==> src/rtl/bcd_serial_add_seq_pkg.sv <==
// Shared definitions for the serial BCD adder sequencer.
//   DIGIT_W   bits per BCD digit
//   BCD_MAX   largest legal digit value
//   S_*       sequencer state encodings
//   digit_bad flags a nibble that is not a legal BCD digit
package bcd_serial_add_seq_pkg;

  localparam int                 DIGIT_W = 4;
  localparam logic [DIGIT_W-1:0] BCD_MAX = 4'd9;

  localparam logic [1:0] S_IDLE = 2'd0;
  localparam logic [1:0] S_RUN  = 2'd1;
  localparam logic [1:0] S_DONE = 2'd2;

  function automatic logic digit_bad(input logic [DIGIT_W-1:0] d);
    return d > BCD_MAX;
  endfunction

endpackage

==> src/rtl/bcd_adder.sv <==
// Single-digit combinational BCD adder.
//   cin   carry in
//   a, b  BCD digits (0..9)
//   bcd0  units digit of a+b+cin
//   bcd1  tens digit of a+b+cin (always 0 or 1)
module bcd_adder
  import bcd_serial_add_seq_pkg::*;
(
  input  logic               cin,
  input  logic [DIGIT_W-1:0] a,
  input  logic [DIGIT_W-1:0] b,
  output logic [DIGIT_W-1:0] bcd0,
  output logic [DIGIT_W-1:0] bcd1
);

  logic [DIGIT_W:0] bin;

  assign bin = {1'b0, a} + {1'b0, b} + {{DIGIT_W{1'b0}}, cin};

  // For binary sums 10..19, adding 6 and dropping bit 4 yields sum-10.
  always_comb begin
    bcd0 = bin[DIGIT_W-1:0];
    bcd1 = '0;
    if (bin > {1'b0, BCD_MAX}) begin
      bcd0 = bin[DIGIT_W-1:0] + 4'd6;
      bcd1 = 4'd1;
    end
  end

endmodule

==> src/rtl/bcd_serial_add_seq.sv <==
// Multi-digit BCD add sequencer sharing one bcd_adder, one digit per clock,
// least significant digit first.
//   clk, rst  clock, synchronous active-high reset
//   start     request, sampled only while ready
//   a, b, cin packed BCD operands (digit 0 in [3:0]) and carry in
//   ready     idle, can accept start
//   busy      digit steps in progress
//   done      one-cycle result-valid pulse
//   sum, cout packed BCD result and carry out, held until next accepted start
//   err       some operand digit was >9 (sum/cout then forced to 0)
module bcd_serial_add_seq
  import bcd_serial_add_seq_pkg::*;
#(
  parameter int NDIG = 4
) (
  input  logic                  clk,
  input  logic                  rst,
  input  logic                  start,
  input  logic [DIGIT_W*NDIG-1:0] a,
  input  logic [DIGIT_W*NDIG-1:0] b,
  input  logic                  cin,
  output logic                  ready,
  output logic                  busy,
  output logic                  done,
  output logic [DIGIT_W*NDIG-1:0] sum,
  output logic                  cout,
  output logic                  err
);

  localparam int W     = DIGIT_W * NDIG;
  localparam int IDX_W = $clog2(NDIG) + 1;

  logic [1:0]         state;
  logic [IDX_W-1:0]   idx;
  logic               carry;
  logic [W-1:0]       sa, sb;
  logic [2*W-1:0]     ops;
  logic [2*NDIG-1:0]  dig_bad;
  logic [DIGIT_W-1:0] add_lo, add_hi;

  // Operand check looks at the live inputs: it only matters on the accepting edge.
  assign ops = {b, a};
  for (genvar g = 0; g < 2*NDIG; g++) begin : g_chk
    assign dig_bad[g] = digit_bad(ops[g*DIGIT_W +: DIGIT_W]);
  end

  // Shift registers present the current digit pair at their bottom nibble.
  bcd_adder u_add (
    .cin  (carry),
    .a    (sa[DIGIT_W-1:0]),
    .b    (sb[DIGIT_W-1:0]),
    .bcd0 (add_lo),
    .bcd1 (add_hi)
  );

  assign ready = (state == S_IDLE);
  assign busy  = (state == S_RUN);
  assign done  = (state == S_DONE);

  always_ff @(posedge clk) begin
    if (rst) begin
      state <= S_IDLE;
      idx   <= '0;
      carry <= 1'b0;
      sa    <= '0;
      sb    <= '0;
      sum   <= '0;
      cout  <= 1'b0;
      err   <= 1'b0;
    end else begin
      case (state)
        S_IDLE: begin
          if (start) begin
            sa    <= a;
            sb    <= b;
            carry <= cin;
            idx   <= '0;
            sum   <= '0;
            cout  <= 1'b0;
            if (|dig_bad) begin
              err   <= 1'b1;
              state <= S_DONE;
            end else begin
              err   <= 1'b0;
              state <= S_RUN;
            end
          end
        end
        S_RUN: begin
          sa    <= sa >> DIGIT_W;
          sb    <= sb >> DIGIT_W;
          carry <= (add_hi != '0);
          for (int d = 0; d < NDIG; d++) begin
            if (idx == IDX_W'(d)) sum[d*DIGIT_W +: DIGIT_W] <= add_lo;
          end
          if (idx == IDX_W'(NDIG-1)) begin
            cout  <= (add_hi != '0);
            idx   <= '0;
            state <= S_DONE;
          end else begin
            idx <= idx + IDX_W'(1);
          end
        end
        S_DONE:  state <= S_IDLE;
        default: state <= S_IDLE;
      endcase
    end
  end

endmodule

==> config.mk <==
export PLATFORM = asap7
export DESIGN_NAME = bcd_serial_add_seq
export DESIGN_NICKNAME = d
export VERILOG_FILES = /design/src/rtl/bcd_serial_add_seq_pkg.sv /design/src/rtl/bcd_adder.sv /design/src/rtl/bcd_serial_add_seq.sv
export SDC_FILE = /design/constraint.sdc
export NUM_CORES = 1
export LEC_CHECK = 0
export BUFFER_PORTS_ARGS = -buffer_cell BUFx4_ASAP7_75t_R
export CAP_MARGIN = 10
export CORE_AREA = 1 1 7.7 12.9
export CORNER = TC
export DETAILED_ROUTE_END_ITERATION = 16
export DIE_AREA = 0 0 8.7 13.9
export MAX_ROUTING_LAYER = M5
export PLACE_DENSITY = 0.83
export SLEW_MARGIN = 20
export SYNTH_ARGS = -nofsm -noshare
export SYNTH_HDL_FRONTEND = slang
export SYNTH_SLANG_ARGS = --single-unit
==> constraint.sdc <==
# times in ps, capacitances in fF
create_clock -name clk -period 490 [get_ports clk]
set_input_delay 73.5 -clock clk [delete_from_list [all_inputs] [get_ports clk]]
set_output_delay 73.5 -clock clk [all_outputs]
set_load 0.5 [all_outputs]
[After elaboration in Yosys (flattened, before gate mapping)]
Cells that the tools add are included.
Cells by class
  equal/unequal tests: 10
  order comparisons: 9
  add/sub/neg operators: 4
  reduce and logical (&&, ||, !) cells: 12
  multiplexer cells: 25
Operators by type and width (number)
  16-bit case mux with 2 select lines: 3
  16-bit two-way mux: 3
  4-bit greater-than comparator, second input constant: 8
  4-bit two-way mux: 5
  3-bit AND reduction: 4
  2-bit by 1-bit != test with 1-bit output, second input constant: 4
  8-bit OR reduction: 1
  3-bit by 2-bit == test with 1-bit output, second input constant: 2
  2-bit two-way mux: 3
  3-bit two-way mux: 2
  3-bit case mux with 2 select lines: 1
  2-bit AND reduction: 3
  4-bit by 4-bit adder with 5-bit output: 1
  5-bit by 1-bit adder with 5-bit output: 1
  5-bit by 4-bit greater-than comparator with 1-bit output, second input constant: 1
  1-bit two-way mux: 5
  4-bit by 3-bit adder with 4-bit output, second input constant: 1
  1-bit case mux with 2 select lines: 2
  2-bit case mux with 2 select lines: 1
  4-bit nonzero test: 1
  3-bit by 1-bit adder with 3-bit output, second input constant: 1
  3-bit by 1-bit == test with 1-bit output, second input constant: 1
  3-bit zero test: 1
  2-bit by 1-bit == test with 1-bit output, second input constant: 1
  4 further kinds: 4
Word-level totals
  logic and storage cells: 71
  flip-flop bits (word level): 56
  input port bits: 36

[Logic depth before layout (Yosys ltp)]
Gate-level depths: netlist of run 1.
  depth after elaboration: 7
  gate-level depth with buffers: 9
  gate-level depth less buffers: 9

[By module]
A second synthesis of run 1 with hierarchy kept.
Second synthesis, totals
  cell total of the unflattened synthesis: 328
  area, all modules: 43.988 µm²
By module, submodules not included
  bcd_serial_add_seq: times used 1, cells each 301, area each 41.130 µm²
  bcd_adder: times used 1, cells each 27, area each 2.858 µm²

[Worst setup path before layout of run 1]
OpenSTA, ideal clock, no wires.
  path kind: register to register
  from: register sa[0]
  to: register sum[9]
  cell stages (with the launch flop): 10
  period minus slack after synthesis: 417.2 ps
  arrival: 396.9 ps
  buffers on the path: 0
  slack: 72.8 ps
  required time: 469.7 ps
  cells stage by stage: DFFHQNx1 -> INVx1 -> FAx1 -> MAJx2 -> MAJx2 -> FAx1 -> OR3x1 -> OA211x2 -> OR4x2 -> NAND2x2
Between the ends
  cells in the longest elaborated chain, start to end: 6
  elaborated cells on any way between the ends: 7
  classes of those cells: 3 x add/sub; 1 x order compare; 3 x mux
Ends and longest elaborated chain
  start: declaration: RTL line bcd_serial_add_seq.sv:36  | logic [W-1:0] sa, sb;
  start signal: assignment: RTL line bcd_serial_add_seq.sv:90  | sa <= sa >> DIGIT_W;
  4-bit by 4-bit adder with 5-bit output *: RTL line bcd_adder.sv:18  | assign bin = {1'b0, a} + {1'b0, b} + {{DIGIT_W{1'b0}}, cin};
  5-bit by 1-bit adder with 5-bit output *: RTL line bcd_adder.sv:18
  4-bit by 3-bit adder with 4-bit output or 5-bit by 4-bit greater-than comparator with 1-bit output (tied branches): RTL line bcd_adder.sv:25, bcd_adder.sv:24
  4-bit two-way mux *: RTL line bcd_adder.sv:24  | if (bin > {1'b0, BCD_MAX}) begin
  4-bit two-way mux *: RTL line bcd_serial_add_seq.sv:94  | if (idx == IDX_W'(d)) sum[d*DIGIT_W +: DIGIT_W] <= add_lo;
  16-bit case mux with 2 select lines *: RTL line bcd_serial_add_seq.sv:71  | case (state)
  end signal: indexed assignment: RTL line bcd_serial_add_seq.sv:94
  end: declaration: RTL line bcd_serial_add_seq.sv:25  | output logic [DIGIT_W*NDIG-1:0] sum,
Mark *: on every way between the ends. The rest lies on a longest branch, timed or not. The select of a mux whose other input is x is not followed.
A chain may end at the register's enable or synchronous reset.

[Worst setup path in the final report of run 1]
Same ends and word-level chain as after synthesis.

==> impl_results.md, run 1 <==
- Final ANT Viol Nets: 0
- CTS tree: built
- Worst VDD drop: 2.12 mV
- Filler cell count: 401
- Grt ovf: 0
- Final hold violation count: 0
- M2 wire length: 262 µm
- Clk Latency, worst-skew pair: 60 ps
- YS warnings: 1
- Final setup vio count: 0
- Hold Path Class: input pin to flop
- Wire length on M3: 429 µm
- Nets: 399
- #FFs+latches synth: 56
- CP max FO: 6
- RePlAce Congestion: 0.546
- Place WS: 48.5 ps
- Port Buf Inserts: 56
- Status: finished clean
- Vias: 2889
- Number of buffers created by CTS: 5
- DRC violations left: 0
- Worst-case reg-to-reg path depth: 9
- CP Class: flop to flop
- Relative slew slack: 53.3%
- Syn Nets: 355
- Sw power: 0.0000771 W
- Fin. max-slew vios: 0
- Placed cell count: 439
- Clock Path Buffers: 2
- FMAX: 2230 MHz
- Final worst path period share: 91.4%
- Setup bufs post-CTS: 0
- Largest net degree at the start of global routing: 44
- Worst Tran Pin Value: 149 ps
- Clock group share of total power: 28.1%
- CTS clk-pin slew, worst paths: 31 ps
- Via density: 6.46
- Post-DP HPWL: 586 µm
- Num ports: 57
- Yosys cell types: 32
- Hold depth: 3
- Unrepaired setup endpoints after global routing: false
- Comb pwr share: 19.9%
- Crit. End Element: flop
- Seq/Total Area, Yosys: 38.4%
- Hold buffers post-CTS: 0
- Die X: 8.70 µm
- Max Cap Viol: 0
- Area grow syn2layout: 16.8%
- DIE AREA: 121 µm²
- Reg-to-reg startpoint: sa[0]
- Cell Area, Synth: 42.5 µm²
- Crit path to: sum[9]
- P_leak: 42.3 nW
- H-tree depth: 2
- Initial DRC Count: 64
- CTS Sinks: 56
- PostCTS Resize Cnt: 0
- Antenna diodes: 0
- PwrDens: 5770 mW/mm²
- R2r endpoint: sum[9]
- Sequential share of power: 52.0%
- Die Span Y: 13.9 µm
- CP Launch Point: sa[0]
- Global-route wire length before repair: 1290 µm
- Worst path required time: 539 ps
- Wire length per cell: 1.72 µm
- Uppermost layer routed: M5
- Drt total wl: 771 µm
- Final Non-Filler Cells: 447
- Sw Ratio: 26.9%
- Worst clock skew: 4.54 ps
- Cells after Synth: 316
- Row cnt: 43
- Critical Path AT: 497 ps
- Global-route usage over all layers: 10.7%
- Startpoint Class: flop
- Worst reg2reg setup slack: 42 ps
- M4 routed WL: 50 µm
- CTS root buffer: BUFx4
- Pre-antenna DRT Iters: 3
- Ratio of cells with drive above 1 in the final layout: 38.8%
- Minimum clock period after layout: 448 ps
- Mapped Avg Cell Area: 0.135 µm²
- Vias in the first global route: 2819
- Total core area: 77.1 µm²
- Initial Util: 55.2%
- Internal: 0.000209 W
- Most frequent cells in the layout: BUFx4, DFFHQNx1, INVx1
- Commonest non-fill, non-tap cell in the layout: BUFx4
- Final setup TNS: 0 ps
- Worst Setup Slack, final: 42.0 ps
==> registers in the layout (all words and copies together), names as in the netlist <==
| register | cells |
|---|---|
| cout | 1 |
| sum | 16 |
| state | 2 |
| carry | 1 |
| idx | 3 |
| err | 1 |
| sb | 16 |
| sa | 16 |
==> per-layer routing <==
| layer | vias to the layer above | global-route usage (%) |
|---|---|---|
| M7 | - | - |
| M5 | 0 | 3.32 |
| M2 | 1556 | 15.7 |
| M4 | 32 | 2.44 |
| M1 | 1173 | - |
| M6 | 0 | - |
| M3 | 128 | 18.3 |
==> synthesized netlist by cell type <==
cell | number | area share, %
AND3x2 | 1 | 0.24
OR4x2 | 1 | 0.27
AND2x2 | 13 | 2.7
OR2x2 | 1 | 0.21
OA211x2 | 31 | 8.5
INVx4 | 1 | 0.21
NAND2x1 | 36 | 7.4
AO32x1 | 8 | 2.2
AND3x1 | 12 | 2.5
INVx1 | 39 | 4.0
BUFx3 | 3 | 0.62
OA21x2 | 17 | 4.1
OAI21x1 | 2 | 0.55
XOR2x2 | 1 | 0.38
OR3x1 | 8 | 1.6
NOR2x1 | 7 | 1.4
BUFx6f | 2 | 0.69
INVx3 | 1 | 0.17
FAx1 | 3 | 1.4
OR4x1 | 5 | 1.2
MAJx2 | 2 | 0.62
BUFx12f | 3 | 1.9
INVx2 | 1 | 0.14
XNOR2x1 | 2 | 0.82
AOI21x1 | 5 | 1.4
AO21x1 | 13 | 2.7
BUFx2 | 14 | 2.4
DFFHQNx1 | 56 | 38
AND5x1 | 1 | 0.27
AOI211x1 | 24 | 9.9
OA31x2 | 1 | 0.51
NAND2x2 | 2 | 0.69
==> worst min path at each step <==
stage	startpoint	to	slack [ps]
after floorplan	sb[10]	sb[10]	55
after global placement	sa[5]	sa[5]	57
after detailed placement	sa[5]	sa[5]	57
after CTS	b[12]	sb[12]	54
after global routing	a[12]	sa[12]	52
final	a[12]	sa[12]	56
==> area by class of cell <==
cell class              count  area [µm²]  share of cell area (%)
flip-flops and latches     56        16.3                    32.9
clock buffers               7       0.919                    1.85
clock inverters             1       0.102                   0.205
repair buffers             59        5.98                    12.0
multi-input cells         196        21.9                    44.1
inverters                  42        1.92                    3.87
well taps                  86        2.51                    5.05
==> worst max-delay path, stage by stage, from the launching register on <==
cell and delay [ps]:
DFFHQNx1 60, INVx1 20, FAx1 29, MAJx2 35, MAJx2 30, FAx1 112
OR3x1 45, OA211x2 42, OR4x2 50, NAND2x2 14
==> cell families after synthesis <==
group	share of synthesized area (%)
AND/OR/NAND/NOR	18.5
adder cells (fa/ha/maj)	2.06
flip-flops	38.4
XOR/XNOR	1.20
AO/OA/AOI/OAI	29.8
buffers and inverters	10.1
==> power by group through the flow <==
stage          combinational [W]  clock (W)  sequential [W]
2_1_floorplan          0.0000451          0        0.000154
3_3_place_gp           0.0000563          0        0.000155
3_5_place_dp           0.0000571          0        0.000155
4_1_cts                0.0000573  0.0000814        0.000149
5_1_grt                0.0000602  0.0000849        0.000150
6_report               0.0000571  0.0000804        0.000149
==> per-stage QoR <==
stage | instance area, µm² | hold slack, ps | total power (W) | utilization, %
6_report | 49.7 | 55.6 | 0.000287 | 64.4
5_1_grt | 49.7 | 52.2 | 0.000295 | 64.4
4_1_cts | 49.7 | 54.2 | 0.000288 | 64.4
3_5_place_dp | 48.7 | 57.1 | 0.000212 | 63.1
3_3_place_gp | 48.7 | 57.2 | 0.000211 | 63.1
2_1_floorplan | 42.5 | 55.4 | 0.000199 | -
Power figures use the tool's default switching activity.
==> run 2: changes to the inputs <==
==> constraint.sdc (replaced) <==
# times in ps, capacitances in fF
create_clock -name clk -period 580 [get_ports clk]
set_input_delay 87 -clock clk [delete_from_list [all_inputs] [get_ports clk]]
set_output_delay 87 -clock clk [all_outputs]
set_load 0.5 [all_outputs]
==> run 2 against run 1 <==
Net effect:
- combinational power is 16% lower
- clock skew is 0.25 ps higher
- final area is 0.32% lower
- core utilization is 0.21 points lower
- worst hold slack better by 1.0 ps
- sequential share of layout area is 0.11 points higher
- highest routed layer unchanged
- sequential power is 15% lower
- worst setup slack better by 90 ps
==> impl_results.md, run 2 (synthesis gave the netlist of run 1 again) <==
- Total core area: 77.1 µm² (unchanged)
- Final setup vio count: 0 (unchanged)
- Wire length per cell: 1.71 µm (was 1.72 µm)
- Final hold violation count: 0 (unchanged)
- Top flop regs: sa x16, sb x16, sum x16 (unchanged)
- Commonest non-fill, non-tap cell in the layout: BUFx4 (unchanged)
- P_leak: 42.0 nW (was 42.3 nW)
- Max Cap Viol: 0 (unchanged)
- Hold buffers post-CTS: 0 (unchanged)
- Worst Tran Pin Value: 167 ps (was 149 ps)
- Worst VDD drop: 1.73 mV (was 2.12 mV)
- Fin. max-slew vios: 0 (unchanged)
- Initial DRC Count: 88 (was 64)
- Antenna diodes: 0 (unchanged)
- CTS root buffer: BUFx4 (unchanged)
- Vias in the first global route: 2666 (was 2819)
- Die Span Y: 13.9 µm (unchanged)
- Hold Path Class: flop to flop (was input pin to flop)
- Ratio of cells with drive above 1 in the final layout: 38.6% (was 38.8%)
- Final ANT Viol Nets: 0 (unchanged)
- Worst path required time: 629 ps (was 539 ps)
- Place WS: 135 ps (was 48.5 ps)
- PwrDens: 4830 mW/mm² (was 5770 mW/mm²)
- Pre-antenna DRT Iters: 3 (unchanged)
- Largest net degree at the start of global routing: 39 (was 44)
- Minimum clock period after layout: 448 ps (about the same)
- RePlAce Congestion: 0.542 (was 0.546)
- Number of buffers created by CTS: 5 (unchanged)
- Placed cell count: 438 (was 439)
- Startpoint Class: flop (unchanged)
- CP max FO: 6 (unchanged)
- Relative slew slack: 47.9% (was 53.3%)
- Grt ovf: 0 (unchanged)
- Final setup TNS: 0 ps (unchanged)
- Final Non-Filler Cells: 446 (was 447)
- Worst Setup Slack, final: 132 ps (was 42.0 ps)
- CTS Sinks: 56 (unchanged)
- Die X: 8.70 µm (unchanged)
- Clock Path Buffers: 2 (unchanged)
- Port Buf Inserts: 56 (unchanged)
- Row cnt: 43 (unchanged)
- Status: finished clean (unchanged)
- Critical Path AT: 497 ps (about the same)
- FMAX: 2230 MHz (about the same)
- Setup bufs post-CTS: 0 (unchanged)
- Crit. End Element: flop (unchanged)
- Initial Util: 55.2% (unchanged)
- Worst clock skew: 4.79 ps (was 4.54 ps)
- M3 Track Usage GR: 17.6% (was 18.3%)
- Multi-input logic area: 21.9 µm² (unchanged)
- Global-route usage over all layers: 10.4% (was 10.7%)
- Global-route wire length before repair: 1250 µm (was 1290 µm)
- Total Power: 0.000239 W (was 0.000287 W)
- Clk Latency, worst-skew pair: 61 ps (was 60 ps)
- GR peak layer: M3 (unchanged)
- CTS clk-pin slew, worst paths: 33 ps (was 31 ps)
- Vias: 2826 (was 2889)
- H-tree depth: 2 (unchanged)
- Reg area: 16.3 µm² (unchanged)
- Filler cell count: 404 (was 401)
- CP Class: flop to flop (unchanged)
- Final worst path period share: 77.2% (was 91.4%)
- CTS tree: built (unchanged)
- M4 Use GR: 2.44% (unchanged)
- Post-DP HPWL: 580 µm (was 586 µm)
- Via density: 6.34 (was 6.46)
- Drt total wl: 763 µm (was 771 µm)
- Area grow syn2layout: 16.4% (was 16.8%)
- DIE AREA: 121 µm² (unchanged)
- Unrepaired setup endpoints after global routing: false (unchanged)
- Num ports: 57 (unchanged)
- Nets: 398 (was 399)
- PostCTS Resize Cnt: 0 (unchanged)
- GR Util M2: 15.9% (was 15.7%)
- DRC violations left: 0 (unchanged)
- Most frequent cells in the layout: BUFx4, DFFHQNx1, INVx1 (unchanged)
## run 2: area by class of cell
class	count	share of cell area, %
Timing Repair Buffer	58	11.9
Inverter	42	3.89
Clock inverter	1	0.236
Clock buffer	7	1.68
Sequential cell	56	33.0
Tap cell	86	5.06
Multi-Input combinational cell	196	44.3
## run 2: per-layer routing
metal | wire length, µm | share of wire (%) | up-vias
M7 | 0 | 0 | -
M6 | 0 | 0 | 0
M5 | 27 | 3.5 | 0
M4 | 51 | 6.7 | 26
M3 | 415 | 54 | 110
M2 | 270 | 35 | 1520
M1 | - | - | 1170
## run 2: path summary, 6_finish.rpt
| path | slack (ps) | startpoint | cells after the start | endpoint |
|---|---|---|---|---|
| worst max-delay path | 132 | sa[0] | 9 | sum[9] |
| worst max register to register | 132 | sa[0] | 9 | sum[9] |
| worst min register to register | 57 | sb[7] | 1 | sb[7] |
| worst min-delay path | 57 | sb[7] | 1 | sb[7] |
## run 2: metrics by stage
stage,util [%],hold slack [ps],instance area (µm²)
after global placement,63.0,57.2,48.6
after detailed placement,63.0,57.1,48.6
after floorplan,-,55.4,42.5
after global routing,64.2,59.3,49.5
final,64.2,56.6,49.5
after CTS,64.2,57.2,49.5
## run 2: report_power, final
group	switching [W]	leakage [nW]	internal, W
Combinational	0.0000235	28.3	0.0000244
Clock	0.0000376	1.19	0.0000274
Sequential	0.00000485	12.5	0.000121
## run 2: critical path, cell delays in order, from the launching register on
cell,delay [ps]
DFFHQNx1,60
INVx1,20
FAx1,30
MAJx2,36
MAJx2,30
FAx1,108
OR3x1,44
OA211x2,42
OR4x2,50
NAND2x2,14
==> run 3: changes to the inputs <==
--- a/config.mk
+++ b/config.mk
@@ -5,14 +5,15 @@
 export SDC_FILE = /design/constraint.sdc
 export NUM_CORES = 1
 export LEC_CHECK = 0
+export ABC_AREA = 1
 export BUFFER_PORTS_ARGS = -buffer_cell BUFx4_ASAP7_75t_R
 export CAP_MARGIN = 10
-export CORE_AREA = 1 1 7.7 12.9
+export CORE_AREA = 1 1 8 13.3
 export CORNER = TC
 export DETAILED_ROUTE_END_ITERATION = 16
-export DIE_AREA = 0 0 8.7 13.9
+export DIE_AREA = 0 0 9 14.3
 export MAX_ROUTING_LAYER = M5
-export PLACE_DENSITY = 0.83
+export PLACE_DENSITY = 0.8
 export SLEW_MARGIN = 20
 export SYNTH_ARGS = -nofsm -noshare
 export SYNTH_HDL_FRONTEND = slang
==> constraint.sdc (replaced) <==
# times in ps, capacitances in fF
create_clock -name clk -period 391 [get_ports clk]
set_input_delay 58.65 -clock clk [delete_from_list [all_inputs] [get_ports clk]]
set_output_delay 58.65 -clock clk [all_outputs]
set_load 0.5 [all_outputs]
==> run 3 against run 2 <==
Net effect:
- first-iteration DRC count shrank 40%
- register-to-register slack worse by 110 ps
- combinational power increased by 84%
==> impl_results.md, run 3 <==
- Status: finished clean (unchanged)
- Syn Nets: 350 (was 355)
- Hold Path Class: input pin to flop (was flop to flop)
- CTS tree: built (unchanged)
- Unrepaired setup endpoints after global routing: false (unchanged)
- Global-route usage over all layers: 9.54% (was 10.4%)
- CTS Sinks: 56 (unchanged)
- DIE AREA: 129 µm² (was 121 µm²)
- Initial DRC Count: 53 (was 88)
- YS warnings: 1 (unchanged)
- Die X: 9 µm (was 8.70 µm)
- Mapped Avg Cell Area: 0.133 µm² (was 0.135 µm²)
- Vias in the first global route: 2748 (was 2666)
- Critical path, cell by cell: INVx1 > FAx1 > OA21x2 > AO221x1 > OA21x2 > FAx1 > INVx1 > AND3x1 > OAI21x1 > AOI21x1 (was INVx1 > FAx1 > MAJx2 > MAJx2 > FAx1 > OR3x1 > OA211x2 > OR4x2 > NAND2x2)
- Pre-antenna DRT Iters: 2 (was 3)
- Top post-synthesis cells by area: DFFHQNx1, AOI221x1, OA21x2 (was DFFHQNx1, AOI211x1, OA211x2)
- Place WS: 24.9 ps (was 135 ps)
- Clock Path Buffers: 2 (unchanged)
- Final worst path period share: 93.8% (was 77.2%)
- Cell with the most instances after synthesis: DFFHQNx1 (unchanged)
- P_leak: 39.4 nW (was 42.0 nW)
- Startpoint Class: flop (unchanged)
- Final ANT Viol Nets: 0 (unchanged)
- M4 routed WL: 39 µm (was 51 µm)
- Total Power: 0.000366 W (was 0.000239 W)
- Worst VDD drop: 1.90 mV (was 1.73 mV)
- Max Cap Viol: 0 (unchanged)
- Worst path required time: 436 ps (was 629 ps)
- Final hold violation count: 0 (unchanged)
- PostCTS Resize Cnt: 0 (unchanged)
- Worst Tran Pin Value: 163 ps (was 167 ps)
- Setup bufs post-CTS: 0 (unchanged)
- Drt total wl: 720 µm (was 763 µm)
- Ys async rst share: 0% (unchanged)
- Hold buffers post-CTS: 0 (unchanged)
- Yosys top cell area share: 39.5% (was 38.4%)
- Worst clock skew: 4.79 ps (about the same)
- Wire length on M3: 389 µm (was 415 µm)
- Antenna diodes: 0 (unchanged)
- Commonest non-fill, non-tap cell in the layout: BUFx4 (unchanged)
- Post-DP HPWL: 552 µm (was 580 µm)
- Initial Util: 48.9% (was 55.2%)
- Worst Setup Slack, final: 24.2 ps (was 132 ps)
- Vias: 2746 (was 2826)
- Area leader, netlist: DFFHQNx1 (unchanged)
- Cell Area, Synth: 41.4 µm² (was 42.5 µm²)
- Grt ovf: 0 (unchanged)
- CP Class: flop to flop (unchanged)
- Port Buf Inserts: 56 (unchanged)
- FMAX: 2730 MHz (was 2230 MHz)
- Nets: 400 (was 398)
- Crit. End Element: flop (unchanged)
- Worst path slowest cell: FAx1 (unchanged)
- Row cnt: 45 (was 43)
- Cells after Synth: 311 (was 316)
- Fin. max-slew vios: 0 (unchanged)
- Dominant synthesized flop cell: DFFHQNx1 (unchanged)
- Largest net degree at the start of global routing: 33 (was 39)
- Relative slew slack: 49.2% (was 47.9%)
- Worst Hold Margin: 27.2 ps (was 56.6 ps)
- Area grow syn2layout: 19.5% (was 16.4%)
- Global-route wire length before repair: 1210 µm (was 1250 µm)
- CTS clk-pin slew, worst paths: 30 ps (was 33 ps)
- Num ports: 57 (unchanged)
- Yosys cell types: 29 (was 32)
- Final setup TNS: 0 ps (unchanged)
- Minimum clock period after layout: 367 ps (was 448 ps)
- PwrDens: 7410 mW/mm² (was 4830 mW/mm²)
- Total core area: 84.6 µm² (was 77.1 µm²)
- CP max stage delay: 63 ps (was 108 ps)
- Most frequent cells in the layout: BUFx4, DFFHQNx1, INVx1 (unchanged)
- Number of buffers created by CTS: 5 (unchanged)
- #FFs+latches synth: 56 (unchanged)
- RePlAce Congestion: 0.544 (was 0.542)
- Die Span Y: 14.3 µm (was 13.9 µm)
- Ratio of cells with drive above 1 in the final layout: 34.5% (was 38.6%)
- H-tree depth: 2 (unchanged)
- Clk Latency, worst-skew pair: 60 ps (was 61 ps)
- Top flop regs: sa x16, sb x16, sum x16 (unchanged)
- M2 wire length: 266 µm (was 270 µm)
- Via density: 6.08 (was 6.34)
- Critical Path AT: 412 ps (was 497 ps)
- DRC violations left: 0 (unchanged)
- Commonest cells post-synth: DFFHQNx1, INVx1, OA21x2, AO21x1, NAND2x1 (was DFFHQNx1, INVx1, NAND2x1, OA211x2, AOI211x1)
- Wire length per cell: 1.59 µm (was 1.71 µm)
- CP max FO: 4 (was 6)
- Seq/Total Area, Yosys: 39.5% (was 38.4%)
- Final setup vio count: 0 (unchanged)
- CTS root buffer: BUFx4 (unchanged)
==> run 3: logic make-up after synthesis <==
group	Yosys count	synth area share, %
AO/OA/AOI/OAI	124	35.7
buffers and inverters	64	8.99
AND/OR/NAND/NOR	62	13.5
flip-flops	56	39.5
adder cells (fa/ha/maj)	3	1.48
XOR/XNOR	2	0.811
==> run 3: worst max-delay path, delay by kind of cell (launching register included) <==
family                   cells  cell delay [ps]
AO/OA/AOI/OAI                5              121
adder cells (fa/ha/maj)      2               92
flip-flops                   1               60
buffers and inverters        2               48
AND/OR/NAND/NOR              1               30
==> run 3: cell type report <==
| cell class | count | area (µm²) |
|---|---|---|
| Clock inverter | 1 | 0.0729 |
| Tap cell | 90 | 2.62 |
| Timing Repair Buffer | 60 | 6.18 |
| Sequential cell | 56 | 16.3 |
| Fill cell | 459 | 35.2 |
| Clock buffer | 7 | 0.744 |
| Inverter | 47 | 2.14 |
| Multi-Input combinational cell | 191 | 21.3 |
==> run 3: per-layer routing <==
layer	track usage, %	vias to the layer above	part of all wire (%)
M1	-	1156	-
M2	14.8	1462	37
M3	16.0	92	54
M4	1.75	36	5.4
M5	2.71	0	3.3
M6	-	0	0
M7	-	-	0
==> run 3: through the flow <==
step | cell area (µm²) | cells | util [%]
after floorplan | 41.4 | 311 | -
after global placement | 48.6 | 444 | 57.4
after detailed placement | 48.6 | 444 | 57.4
after CTS | 49.4 | 452 | 58.4
after global routing | 49.4 | 452 | 58.4
final | 49.4 | 452 | 58.4
==> run 3: worst paths after layout <==
check	slack, ps	end	start	depth (start not counted)
min	27	carry	cin	3
max	24	sum[13]	sa[0]	10
max reg2reg	24	sum[13]	sa[0]	10
min reg2reg	60	sb[6]	sb[6]	1
==> run 3: power by group <==
part / leakage [nW] / total, W / internal, W / switching, W
sequential: 12.6 / 0.000191 / 0.000183 / 0.00000760
clock: 0.946 / 0.0000868 / 0.0000338 / 0.0000530
combinational: 25.8 / 0.0000882 / 0.0000450 / 0.0000432
